==> src/rtl/digital_lock_fsm.sv <==
// Keypad lock FSM: enrol a code (enter + confirm), lock/unlock, wrong-code counter with timed lockout.
// Optional idle timeout of partial entries is enabled by defining DIGITAL_LOCK_TIMEOUT_EN.
module digital_lock_fsm #(
  parameter int KEY_WIDTH       = 4,
  parameter int PASSWORD_LENGTH = 4,
  parameter int MAX_ATTEMPTS    = 3,
  parameter int LOCKOUT_CYCLES  = 1000,
  parameter int TIMEOUT_CYCLES  = 5000
) (
  input  logic                                 clock,
  input  logic                                 reset,
  input  logic [KEY_WIDTH-1:0]                 key,
  output logic                                 locked,
  output logic                                 error,
  output logic                                 lockout,
  output logic [$clog2(PASSWORD_LENGTH+1)-1:0] digit_count,
  output logic [$clog2(MAX_ATTEMPTS+1)-1:0]    fail_count
);

  localparam int DIGIT_W = (KEY_WIDTH > 2) ? $clog2(KEY_WIDTH) : 1;
  localparam int CODE_W  = PASSWORD_LENGTH * DIGIT_W;
  localparam int CNT_W   = $clog2(PASSWORD_LENGTH + 1);
  localparam int FAIL_W  = $clog2(MAX_ATTEMPTS + 1);
  localparam int LK_W    = $clog2(LOCKOUT_CYCLES + 1);

  typedef enum logic [2:0] {
    ST_UNLOCKED, ST_CREATE, ST_CONFIRM, ST_LOCKED, ST_ERROR, ST_LOCKOUT
  } state_e;

  state_e               state_q, state_d;
  logic [KEY_WIDTH-1:0] key_q, key_d;
  logic [CNT_W-1:0]     count_q, count_d;
  logic                 mismatch_q, mismatch_d;
  logic [CODE_W-1:0]    temp_q, temp_d;
  logic [CODE_W-1:0]    stored_q, stored_d;
  logic                 locked_q, locked_d;
  logic [FAIL_W-1:0]    fail_q, fail_d;
  logic                 error_q, error_d;
  logic [LK_W-1:0]      lk_cnt_q, lk_cnt_d;

  logic                 press, valid, last, miss;
  logic [DIGIT_W-1:0]   digit, ref_slot;
  logic [FAIL_W-1:0]    fail_inc;
  int                   slot;

`ifdef DIGITAL_LOCK_TIMEOUT_EN
  localparam int IDLE_W = $clog2(TIMEOUT_CYCLES + 1);
  logic [IDLE_W-1:0] idle_q, idle_d;
`else
  localparam int unused_timeout = TIMEOUT_CYCLES;
`endif

  always_comb begin
    state_d    = state_q;
    key_d      = key;
    count_d    = count_q;
    mismatch_d = mismatch_q;
    temp_d     = temp_q;
    stored_d   = stored_q;
    locked_d   = locked_q;
    fail_d     = fail_q;
    error_d    = 1'b0;
    lk_cnt_d   = '0;

    press = (key_q == '0) && (key != '0);
    valid = $onehot(key);
    digit = '0;
    for (int i = 0; i < KEY_WIDTH; i++) begin
      if (key[i]) digit = DIGIT_W'(i);
    end
    slot     = int'(count_q);
    last     = (count_q == CNT_W'(PASSWORD_LENGTH - 1));
    ref_slot = (state_q == ST_LOCKED) ? stored_q[slot*DIGIT_W +: DIGIT_W]
                                      : temp_q[slot*DIGIT_W +: DIGIT_W];
    miss     = mismatch_q || !valid || (digit != ref_slot);
    fail_inc = (fail_q == FAIL_W'(MAX_ATTEMPTS)) ? fail_q : fail_q + FAIL_W'(1);

    case (state_q)
      ST_UNLOCKED: begin
        if (press && !valid) begin
          state_d = ST_ERROR;
          error_d = 1'b1;
        end else if (press) begin
          temp_d[0 +: DIGIT_W] = digit;
          if (PASSWORD_LENGTH == 1) begin
            state_d = ST_CONFIRM;
          end else begin
            state_d = ST_CREATE;
            count_d = CNT_W'(1);
          end
        end
      end
      ST_CREATE: begin
        if (press && !valid) begin
          state_d = ST_ERROR;
          error_d = 1'b1;
          count_d = '0;
        end else if (press) begin
          temp_d[slot*DIGIT_W +: DIGIT_W] = digit;
          if (last) begin
            state_d    = ST_CONFIRM;
            count_d    = '0;
            mismatch_d = 1'b0;
          end else begin
            count_d = count_q + CNT_W'(1);
          end
        end
      end
      // Confirm and unlock both compare digit-by-digit; a mismatch stays sticky until the last digit.
      ST_CONFIRM, ST_LOCKED: begin
        if (press && last) begin
          count_d    = '0;
          mismatch_d = 1'b0;
          if (!miss && state_q == ST_CONFIRM) begin
            state_d  = ST_LOCKED;
            stored_d = temp_q;
            locked_d = 1'b1;
          end else if (!miss) begin
            state_d  = ST_UNLOCKED;
            locked_d = 1'b0;
            fail_d   = '0;
          end else begin
            error_d = 1'b1;
            state_d = ST_ERROR;
            if (state_q == ST_LOCKED) begin
              fail_d = fail_inc;
              if (fail_inc == FAIL_W'(MAX_ATTEMPTS)) state_d = ST_LOCKOUT;
            end
          end
        end else if (press) begin
          count_d    = count_q + CNT_W'(1);
          mismatch_d = miss;
        end
      end
      ST_ERROR: begin
        state_d    = locked_q ? ST_LOCKED : ST_UNLOCKED;
        count_d    = '0;
        mismatch_d = 1'b0;
      end
      ST_LOCKOUT: begin
        locked_d = 1'b1;
        if (lk_cnt_q == LK_W'(LOCKOUT_CYCLES - 1)) begin
          state_d = ST_LOCKED;
          fail_d  = '0;
        end else begin
          lk_cnt_d = lk_cnt_q + LK_W'(1);
        end
      end
      default: begin
        state_d    = ST_UNLOCKED;
        locked_d   = 1'b0;
        count_d    = '0;
        mismatch_d = 1'b0;
      end
    endcase

`ifdef DIGITAL_LOCK_TIMEOUT_EN
    idle_d = (press || count_q == '0) ? '0 : idle_q + IDLE_W'(1);
    if (!press && count_q != '0 && idle_q == IDLE_W'(TIMEOUT_CYCLES - 1) &&
        (state_q inside {ST_CREATE, ST_CONFIRM, ST_LOCKED})) begin
      state_d    = ST_ERROR;
      error_d    = 1'b1;
      count_d    = '0;
      mismatch_d = 1'b0;
      idle_d     = '0;
    end
`endif
  end

  always_ff @(posedge clock or posedge reset) begin
    if (reset) begin
      state_q    <= ST_UNLOCKED;
      key_q      <= '0;
      count_q    <= '0;
      mismatch_q <= 1'b0;
      temp_q     <= '0;
      stored_q   <= '0;
      locked_q   <= 1'b0;
      fail_q     <= '0;
      error_q    <= 1'b0;
      lk_cnt_q   <= '0;
    end else begin
      state_q    <= state_d;
      key_q      <= key_d;
      count_q    <= count_d;
      mismatch_q <= mismatch_d;
      temp_q     <= temp_d;
      stored_q   <= stored_d;
      locked_q   <= locked_d;
      fail_q     <= fail_d;
      error_q    <= error_d;
      lk_cnt_q   <= lk_cnt_d;
    end
  end

`ifdef DIGITAL_LOCK_TIMEOUT_EN
  always_ff @(posedge clock or posedge reset) begin
    if (reset) idle_q <= '0;
    else       idle_q <= idle_d;
  end
`endif

  assign locked      = locked_q;
  assign error       = error_q;
  assign lockout     = (state_q == ST_LOCKOUT);
  assign digit_count = count_q;
  assign fail_count  = fail_q;

endmodule

==> config.mk <==
export PLATFORM = asap7
export DESIGN_NAME = digital_lock_fsm
export DESIGN_NICKNAME = d
export VERILOG_FILES = /design/src/rtl/digital_lock_fsm.sv
export SDC_FILE = /design/constraint.sdc
export NUM_CORES = 1
export LEC_CHECK = 0
export BUFFER_PORTS_ARGS = -buffer_cell BUFx2_ASAP7_75t_R
export CAP_MARGIN = 30
export CORE_UTILIZATION = 61
export CORNER = TC
export DETAILED_ROUTE_END_ITERATION = 10
export PLACE_DENSITY = 0.78
export SETUP_SLACK_MARGIN = 10.0
export SYNTH_ARGS = -nofsm -noshare
export SYNTH_HDL_FRONTEND = slang
export SYNTH_SLANG_ARGS = --single-unit
export TNS_END_PERCENT = 20
==> constraint.sdc <==
# times in ps, capacitances in fF
create_clock -name clock -period 370 [get_ports clock]
set_input_delay 74 -clock clock [delete_from_list [all_inputs] [get_ports clock]]
set_output_delay 74 -clock clock [all_outputs]
set_load 0.5 [all_outputs]
# Word-level counts from Yosys, hierarchy flattened
# Index checks and enable logic that the tools add are counted.
[op_classes]
n_mux = 54
n_reduce_logical = 25
n_shift = 4
bitwise_logic = 4
n_eq_ne = 25
addsub = 7
[op_table]
columns = ["operator", "count"]
rows = [
  ["3-bit 2-to-1 mux", 15],
  ["4-bit negation with 33-bit output", 1],
  ["2-bit by 33-bit variable shift with 8-bit output (first input constant)", 1],
  ["2-bit by 33-bit indexed part select with 8-bit output", 1],
  ["2-bit 2-to-1 mux", 14],
  ["5-bit AND reduction", 5],
  ["10-bit 2-to-1 mux", 2],
  ["3-bit inequality test (second input constant)", 6],
  ["8-bit by 5-bit indexed part select with 2-bit output", 2],
  ["1-bit 2-to-1 mux", 15],
  ["3-bit case mux with 5 select lines", 1],
  ["2-bit inequality test (second input constant)", 7],
  ["3-bit case mux with 4 select lines", 1],
  ["10-bit by 1-bit adder with 10-bit output (second input constant)", 1],
  ["10-bit == test (second input constant)", 1],
  ["3-bit by 2-bit == test with 1-bit output (second input constant)", 3],
  ["3-bit AND reduction", 3],
  ["8-bit bitwise mux", 1],
  ["2-bit case mux with 2 select lines", 2],
  ["3-bit by 1-bit == test with 1-bit output (second input constant)", 2],
  ["3-bit == test (second input constant)", 2],
  ["1-bit case mux with 3 select lines", 2],
  ["2-bit OR reduction", 3],
  ["1-bit by 1-bit adder with 2-bit output", 2],
  ["16 further kinds", 26],
]
[totals]
word_cells = 130
ff_bits = 41
output_inout_bits = 8
input_bits = 6

# Longest topological paths before layout
# Gate-level depths: netlist of run 1.
[logic_depth]
ltp_word = 11
depth_mapped = 9
depth_no_buf = 7

# Worst setup path before layout of run 1
# OpenSTA, ideal clock, no wires.
[synth_timing]
path_kind = "flip-flop to flip-flop"
startpoint = "register count_q[1], in the netlist digit_count[1]"
endpoint = "register stored_q[6]"
period_less_slack_ps = 351.3
arrival_time_ps = 332.1
path_slack_ps = 18.7
setup_time_ps = 19.2
path_stages_with_launch = 9
t_required_ps = 350.8
n_path_buf = 2
path_cell_list = "DFFASRHQNx1 > BUFx2 > OA211x2 > OA21x2 > OR3x1 > AOI221x1 > BUFx3 > AO21x1 > OA21x2"
[synth_via]
elab_chain_len = 7
word_cells_on_any_way = 10
cone_classes = "eq/ne (2); shift (2); mux (1); reduce/logical (5)"
[synth_lines]
columns = ["item", "line_no", "source"]
rows = [
  ["from (decl)", "32", "logic [CNT_W-1:0] count_q, count_d;"],
  ["from (signal assigned)", "185", "count_q <= count_d;"],
  ["8-bit by 5-bit indexed part select with 2-bit output (on tied branches)", "74, 73", ""],
  ["2-bit 2-to-1 mux", "73", "ref_slot = (state_q == ST_LOCKED) ? stored_q[slot*DIGIT_W +: DIGIT_W]"],
  ["2-bit inequality test", "75", "miss = mismatch_q || !valid || (digit != ref_slot);"],
  ["1-bit logical OR", "75", ""],
  ["1-bit logical NOT", "n/a", ""],
  ["1-bit logical AND", "114", "if (!miss && state_q == ST_CONFIRM) begin"],
  ["3-bit AND reduction (no line) *", "n/a", ""],
  ["to (signal assigned)", "188", "stored_q <= stored_d;"],
  ["to (decl)", "35", "logic [CODE_W-1:0] stored_q, stored_d;"],
]
# Every way passes the cells marked *; elsewhere a longest branch is shown, timed or not.
# A chain may end at the register's enable or synchronous reset.

# Worst setup path after layout of run 1
[layout_timing]
startpoint = "register count_q[0], in the netlist digit_count[0]"
endpoint = "register stored_q[4]"
# The elaborated chain is that of the path after synthesis.

==> impl_metrics.ini, run 1 <==
[outcome]
outcome = completed

[sta]
hold_violations = 0
period_share_pct = 92.6
rsz0062_at_grt = false
hold_slack_ps = 17.0
maxSlewHeadroom_pct = 61.2
skew_ps = 6.18
setup_viol = 0
timing.setup.tns_ps = 0
fmax_mhz = 2920
drv_slew = 0
finalCriticalPeriod_ps = 343
worstMarginPinSlew_ps = 124

[setup_path]
critical_path_class = reg -> reg
rr_startpoint = digit_count[0]
critPathMaxFanout = 8
crit_buf_inv = 2
cp.arrival_ps = 383
cpMaxStageDelayCell = DFFASRHQNx1
critPathLaunchType = flop
cp.required_ps = 410
crit_path_end_kind = flop
worstPathCellList = INVx2 > OA211x2 > OA21x2 > OR3x1 > AOI221x1 > BUFx3 > AO21x1 > OA21x2
crit_path_frequent_cell = OA21x2
critical-path-top-delay-family = compound AO/OA/AOI/OAI gates
critPathLaunch = digit_count[0]
slowest_delay_ps = 84

[run]
max_cap_viol_count = 0

[grt]
grt_overflow_total = 0
grt_pass1_vias = 2325
grt_pass1_wl_um = 1020
track_usage_pct = 8.67
grt_max_degree = 42

[layout]
final_area_um2 = 40.6
final_util_pct = 70.6
nFillCells = 309
nets = 325
syn2layout_area_growth_pct = 13.5
diodes = 0
layout-drive-gt1-share_pct = 30.0

[placement]
post-dp-hpwl_um = 467
dpl_cell_area_um2 = 40.0
port_buffers = 13
gp_congestion = 0.526

[routing]
firstDrtPassIters = 4
vias_per_cell = 6.56
drtAntennaViolNets = 0
m4WireLength_um = 59
wl_um = 611
drc = 0
wl_m2_um = 221
wl_m3_um = 321
detail_route.iter0.violations = 51
top_layer_used = M5
wl_per_cell_um = 1.63
via_count = 2466

[clock_network]
htree_levels = 2
cts_sinks = 41
cts_tree = done
cts_buffer_depth = 2
cts.reportedPaths.clkPinSlew_ps = 41
cts-resized-gates = 0
postCtsSetupRepairBufs = 0
clock_latency_ps = 56
cts_made_buffers = 5
cts_hold_buf = 0
clockRootBuffer = BUFx2

[synthesis]
synth_area_leaders = DFFASRHQNx1 43%, NAND2x1 8.8%, OA21x2 7.4%
synth_warnings = 1
ys_seq_area_share_pct = 43.4
synth_cell_types = 28
synth_top_area_share_pct = 43.4
syn_area_per_cell_um2 = 0.137
synth_top_area_cell = DFFASRHQNx1
synthCells = 262
synth-seq-cells = 41
syn_area_um2 = 35.8

[worst_hold_path]
hold_start = key[0]
hold_path_class = in -> reg

[pwr]
powerDensity_mw_per_mm2 = 12700
p_leak_nw = 28.8
max-vdd-ir-drop_mv = 3.30

[floorplanning]
die_area_um2 = 93.3
pin_count = 14
die_width_um = 9.66
core_area_um2 = 57.6
fp.dieH_um = 9.66
rows = 28
start_util_pct = 62.2
==> synth_stat cells (all sizes together) <==
| library cell | instances |
|---|---|
| OA211 | 15 |
| DFFASRHQN | 41 |
| INV | 28 |
| AOI221 | 1 |
| OR2 | 8 |
| AND4 | 3 |
| AOI21 | 6 |
| XOR2 | 4 |
| NOR2 | 10 |
| AO22 | 1 |
| AO221 | 2 |
| OR4 | 2 |
| OA31 | 2 |
| TIEHI | 1 |
| BUF | 12 |
| AND2 | 8 |
| NOR3 | 1 |
| AND3 | 18 |
| OAI21 | 5 |
| OR3 | 13 |
| AO21 | 17 |
| NAND2 | 36 |
| OA21 | 26 |
| AOI211 | 1 |
| AO32 | 1 |
==> placed cells by master (no fill, tap or decap), drive strengths merged <==
cell       instances
NOR2              10
INV               31
OR2                8
AO32               1
AND4               3
TIEHI             41
AND2               8
AOI211             1
NAND2             36
AO21              17
OA211             15
XOR2               4
OAI21              5
AND3              18
NOR3               1
OA21              26
DFFASRHQN         41
AO221              2
BUF               27
AO22               1
OA31               2
AOI21              6
AOI221             1
OR3               13
OR4                2
==> kinds of logic (layout without fill, tap and decap cells) <==
group	count (synthesis)	in the layout	share of synthesized area, %
AND/OR/NAND/NOR	99	99	24.6
flip-flops	41	41	43.4
AO/OA/AOI/OAI	77	77	23.8
XOR/XNOR	4	4	1.79
buffers and inverters	40	58	6.27
other	1	41	0.122
==> worst paths after layout <==
path                                   to  slack, ps  cells after the start
setup / recovery              stored_q[4]         27                      8
hold / removal                   key_q[0]         17                      1
setup reg to reg              stored_q[4]         27                      8
hold reg to reg               stored_q[1]         57                      1
max in group asynchronous  digit_count[1]        282                      3
min in group asynchronous     lk_cnt_q[1]         49                      3
==> registers in the layout, summed over array words and instances, names as in the netlist <==
| name | count |
|---|---|
| error | 1 |
| lk_cnt_q | 10 |
| fail_count | 2 |
| digit_count | 3 |
| locked | 1 |
| stored_q | 8 |
| state_q | 3 |
| mismatch_q | 1 |
| temp_q | 8 |
| key_q | 4 |
==> report_power, final <==
part | switching (mW) | internal [mW]
clock network | 0.0463 | 0.0181
registers | 0.0171 | 0.131
logic | 0.158 | 0.145
==> final cells by class <==
class / instances / area, um^2 / share of cell area (%)
flip-flops and latches: 41 / 15.5 / 38.2
multi-input cells: 180 / 18.0 / 44.2
inverters: 28 / 1.27 / 3.12
well taps: 56 / 1.63 / 4.02
clock buffers: 5 / 0.365 / 0.897
clock inverters: 3 / 0.262 / 0.646
tie cells: 41 / 1.79 / 4.41
repair buffers: 22 / 1.79 / 4.41
==> layer usage <==
| layer | up-vias | GRT usage, % |
|---|---|---|
| M7 | - | 0 |
| M6 | 0 | 0 |
| M5 | 0 | 1.66 |
| M4 | 14 | 2.27 |
| M3 | 151 | 18.7 |
| M2 | 1338 | 19.4 |
| M1 | 963 | - |
==> per-stage QoR <==
step / std cells / power, mW / setup slack [ps]
after floorplan: 302 / 0.409 / 18.7
after global placement: 368 / 0.451 / 31.7
final: 376 / 0.515 / 27.3
after CTS: 376 / 0.515 / 28.2
after global routing: 376 / 0.534 / 16.9
after detailed placement: 368 / 0.452 / 27.3
Note: power is estimated with default switching activity, not from simulation.
==> run 2, diff against run 1 <==
- CORE_UTILIZATION: 61 -> 45
- PLACE_DENSITY: 0.78 -> 0.61
- REMOVE_ABC_BUFFERS: not set -> 1
==> run 2 against run 1 <==
  * Sequential power hardly changed
  * Final cell count is 2.9% higher
  * Sequential share of layout area is 0.51 points lower
  * Non-clock buffer count is 3 higher
  * Hold slack worse by 0.43 ps
  * Wire length is 5.9% higher
  * Critical path depth is 1 higher
  * Clock-buffer cell count stayed put
  * Critical path type unchanged
  * Global-route usage is 1.9 points lower
  * Clock power is 3% higher
  * Fmax is 1.6% lower
==> impl_metrics.ini, run 2 (synthesized netlist as in run 1, its figures left out) <==
[setup_path]
critPathLaunchType = flop
cp.arrival_ps = 389
critPathMaxFanout = 21
crit_path_end_kind = flop
cp.required_ps = 411
critical_path_class = reg -> reg

[outcome]
outcome = completed

[sta]
setup_viol = 0
period_share_pct = 94.1
setup_ws_ps = 21.7
skew_ps = 5.59
rsz0062_at_grt = false
maxSlewHeadroom_pct = 60.9
drv_slew = 0
hold_violations = 0
fmax_mhz = 2870
hold_slack_ps = 16.5
finalCriticalPeriod_ps = 348
timing.setup.tns_ps = 0
worstMarginPinSlew_ps = 125

[clock_network]
cts-resized-gates = 0
cts_made_buffers = 5
cts_tree = done
clock_latency_ps = 57
cts_buffer_depth = 2
cts.reportedPaths.clkPinSlew_ps = 42
postCtsSetupRepairBufs = 0
htree_levels = 2
cts_sinks = 41
clockRootBuffer = BUFx2
cts_hold_buf = 0

[pwr]
max-vdd-ir-drop_mv = 3.29
powerDensity_mw_per_mm2 = 12600
p_leak_nw = 29.5
p_total_mw = 0.520

[grt]
grt_max_degree = 42
track_usage_pct = 6.75
grt_overflow_total = 0
grt_pass1_vias = 2232
grt_pass1_wl_um = 1070

[floorplanning]
fp.dieH_um = 10.9
start_util_pct = 46.8
core_area_um2 = 76.5
pin_count = 14
rows = 32
die_area_um2 = 119
die_width_um = 10.9

[routing]
wl_per_cell_um = 1.67
drtAntennaViolNets = 0
drc = 0
detail_route.iter0.violations = 67
firstDrtPassIters = 4
vias_per_cell = 6.53
wl_um = 647
via_count = 2528

[layout]
layout.cells.non_filler = 387
largest_reg_flops = 10
final_area_um2 = 41.2
final_cell_mix = 41 x DFFASRHQNx1, 41 x TIEHIx1, 36 x NAND2x1
nets = 328
regMostFlops = lk_cnt_q
largestRegisters = lk_cnt_q x10, stored_q x8, temp_q x8
syn2layout_area_growth_pct = 15.0
diodes = 0
layout-drive-gt1-share_pct = 30.7
final_util_pct = 53.8

[run]
max_cap_viol_count = 0

[placement]
port_buffers = 13
post-dp-hpwl_um = 477
dp_slack_ps = 23.7
gp_congestion = 0.518
dp.cells = 379
dpl_cell_area_um2 = 40.6

[worst_hold_path]
hold_path_class = in -> reg
==> run 2: cell count changes in the layout (fill, tap and decap cells not counted), sizes merged <==
cell,before,now
BUF,27,30
==> run 2: worst paths after layout <==
check,depth (start not counted),endpoint,startpoint,slack (ps)
max,9,stored_q[5],digit_count[1],22
min,1,key_q[0],key[0],17
max reg2reg,9,stored_q[5],digit_count[1],22
min reg2reg,1,stored_q[2],stored_q[2],58
max in group asynchronous,3,mismatch_q,reset,283
min in group asynchronous,3,lk_cnt_q[9],reset,49
==> run 2: metal layers <==
layer  track usage [%]  routed length [um]  vias up  share of wire (%)
M2                16.1                 280     1448                 43
M5                1.55                  10        2                1.5
M4                1.86                  41       11                6.3
M7                   0                   0        -                  0
M6                   0                   0        0                  0
M1                   -                   -      969                  -
M3                13.4                 315       98                 49
==> run 2: final cells by class <==
cell class	instances	area [um^2]
Clock buffer	5	0.365
Timing Repair Buffer	25	2.11
Sequential cell	41	15.5
Fill cell	425	35.3
Tap cell	64	1.87
Tie cell	41	1.79
Multi-Input combinational cell	180	18.0
Inverter	28	1.27
Clock inverter	3	0.262
==> run 2: critical path, stage by stage (launching register included) <==
cell	delay (ps)
DFFASRHQNx1	76
BUFx6f	33
NAND2x1	12
OA211x2	38
OA21x2	27
OR3x1	33
AOI221x1	30
BUFx3	34
AO21x1	22
OA21x2	21
==> run 2: report_power, final <==
group	total, mW	internal, mW	switching, mW	leakage, nW
combinational	0.303	0.148	0.155	21.8
clock	0.0661	0.0181	0.0480	0.648
sequential	0.150	0.131	0.0194	7.02
total	0.520	0.297	0.222	29.5
==> run 3, diff against run 2 <==
- PLACE_DENSITY: 0.61 -> 0.63
- clock period: 370 -> 280 ps (I/O delays scaled with it)
==> run 3 against run 2 <==
  * The run now ends with negative setup slack unresolved
  * Combinational power up 59%
  * Final area grew 12%
  * Wire length is 3.9% higher
  * Sequential share of layout area decreased by 4.1 points
  * Register-to-register slack worse by 70 ps
  * Hold slack improved by 4.7 ps
  * Clock power up 29%
  * Die area stayed put
  * Global-route usage is 0.29 points higher
  * Via count is 6.6% higher
  * Setup slack lost 70 ps
  * Critical endpoint is now stored_q[7]
==> impl_metrics.ini, run 3 (synthesized netlist as in run 1, its figures left out) <==
[outcome]
violations = negative setup slack
outcome = finished with violations

[sta]
setup_viol = 18
period_share_pct = 117
finalCriticalPeriod_ps = 328
skew_ps = 6.20
maxSlewHeadroom_pct = 59.4
fmax_mhz = 3050
hold_violations = 0
worstMarginPinSlew_ps = 130
drv_slew = 0
setup_ws_ps = -48.0
rsz0062_at_grt = true

[setup_path]
worstPathCellList = INVx2 > OA211x2 > OA21x2 > OR3x1 > AOI221x1 > BUFx3 > AO21x1 > OA21x2
slowest_delay_ps = 80
cp.arrival_ps = 367
critical_path_class = reg -> reg
critPathMaxFanout = 8
crit_path_end_kind = flop
rr_startpoint = digit_count[0]
crit_path_frequent_cell = OA21x2
cp.required_ps = 319
critPathLaunch = digit_count[0]
critPathLaunchType = flop
cpMaxStageDelayCell = DFFASRHQNx1

[pwr]
max-vdd-ir-drop_mv = 4.03
p_total_mw = 0.760
p_leak_nw = 39.1
powerDensity_mw_per_mm2 = 16500

[worst_hold_path]
hold_path_class = in -> reg
hold_start = key[1]

[routing]
wl_per_cell_um = 1.53
firstDrtPassIters = 4
via_count = 2695
m4WireLength_um = 43
vias_per_cell = 6.14
wl_um = 672
drtAntennaViolNets = 0
wl_m3_um = 351
wl_m2_um = 265
drc = 0
detail_route.iter0.violations = 71

[floorplanning]
pin_count = 14
die_width_um = 10.9
die_area_um2 = 119
core_area_um2 = 76.5
fp.dieH_um = 10.9
rows = 32
start_util_pct = 46.8

[layout]
nFillCells = 420
final_util_pct = 60.3
syn2layout_area_growth_pct = 28.9
largestRegisters = lk_cnt_q x10, stored_q x8, temp_q x8
nets = 382
layout-drive-gt1-share_pct = 40.5
largest_reg_flops = 10
regMostFlops = lk_cnt_q
final_common_cell = BUFx3
final_cell_mix = 60 x BUFx3, 41 x DFFASRHQNx1, 41 x TIEHIx1
diodes = 0

[grt]
grt_overflow_total = 0
track_usage_pct = 7.05
grt_pass1_wl_um = 1120
grt_max_degree = 42
grt_pass1_vias = 2519

[clock_network]
clockRootBuffer = BUFx2
cts_made_buffers = 5
cts_sinks = 41
cts.reportedPaths.clkPinSlew_ps = 34
htree_levels = 2
cts_buffer_depth = 2
cts_hold_buf = 0
clock_latency_ps = 53
cts_tree = done

[run]
max_cap_viol_count = 0

[placement]
port_buffers = 13
gp_congestion = 0.567
post-dp-hpwl_um = 517
[run 3: per-layer routing]
metal | up-vias | part of all wire (%) | global-route usage, %
M1 | 1075 | - | -
M2 | 1493 | 39 | 15.9
M3 | 115 | 52 | 15.1
M4 | 12 | 6.4 | 1.63
M5 | 0 | 1.8 | 1.55
M6 | 0 | 0 | 0
M7 | - | 0 | 0
[run 3: worst paths after layout]
| check | end | cells past startpoint | slack (ps) |
|---|---|---|---|
| max | stored_q[7] | 8 | -48 |
| min | key_q[1] | 2 | 21 |
| max reg2reg | stored_q[7] | 8 | -48 |
| min reg2reg | stored_q[2] | 1 | 56 |
| max in group asynchronous | state_q[1] | 3 | 205 |
| min in group asynchronous | stored_q[7] | 3 | 36 |
[run 3: area by class of cell]
type	instances	area, um^2	area share (%)
Multi-Input combinational cell	180	18.0	39.1
Sequential cell	41	15.5	33.7
Timing Repair Buffer	79	7.07	15.3
Tap cell	64	1.87	4.04
Tie cell	41	1.79	3.89
Inverter	28	1.28	2.78
Clock buffer	6	0.569	1.23
[run 3: through the flow]
stage / std cells / area, um^2 / setup TNS [ps] / hold slack [ps] / setup WS (ps)
after CTS: 439 / 46.1 / -722 / 20.4 / -47.9
after detailed placement: 431 / 45.2 / -682 / 59.0 / -45.7
after global routing: 439 / 46.2 / -893 / 17.1 / -58.0
after global placement: 431 / 45.2 / -645 / 58.9 / -45.7
final: 439 / 46.2 / -717 / 21.3 / -48.0
after floorplan: 290 / 36.6 / -2069 / 45.6 / -153
[run 3: worst max-delay path: cells and delay by family, from the launching register on]
kind                   cells  cell delay (ps)
AOI/OAI and AO/OA          5              144
buffers and inverters      2               54
DFF                        1               80
and+or+nand+nor            1               34
[run 3: timing repair]
action / 4_1_cts / 5_1_grt
resized for setup: 6 / 2
setup buffers: 2 / 0
setup endpoints to repair: 27 / 29
pin swaps: 14 / 9
[run 3: power by group]
group          switching (mW)  total (mW)  internal (mW)
logic                   0.227       0.481          0.254
clock network          0.0519      0.0852         0.0333
registers              0.0206       0.194          0.173
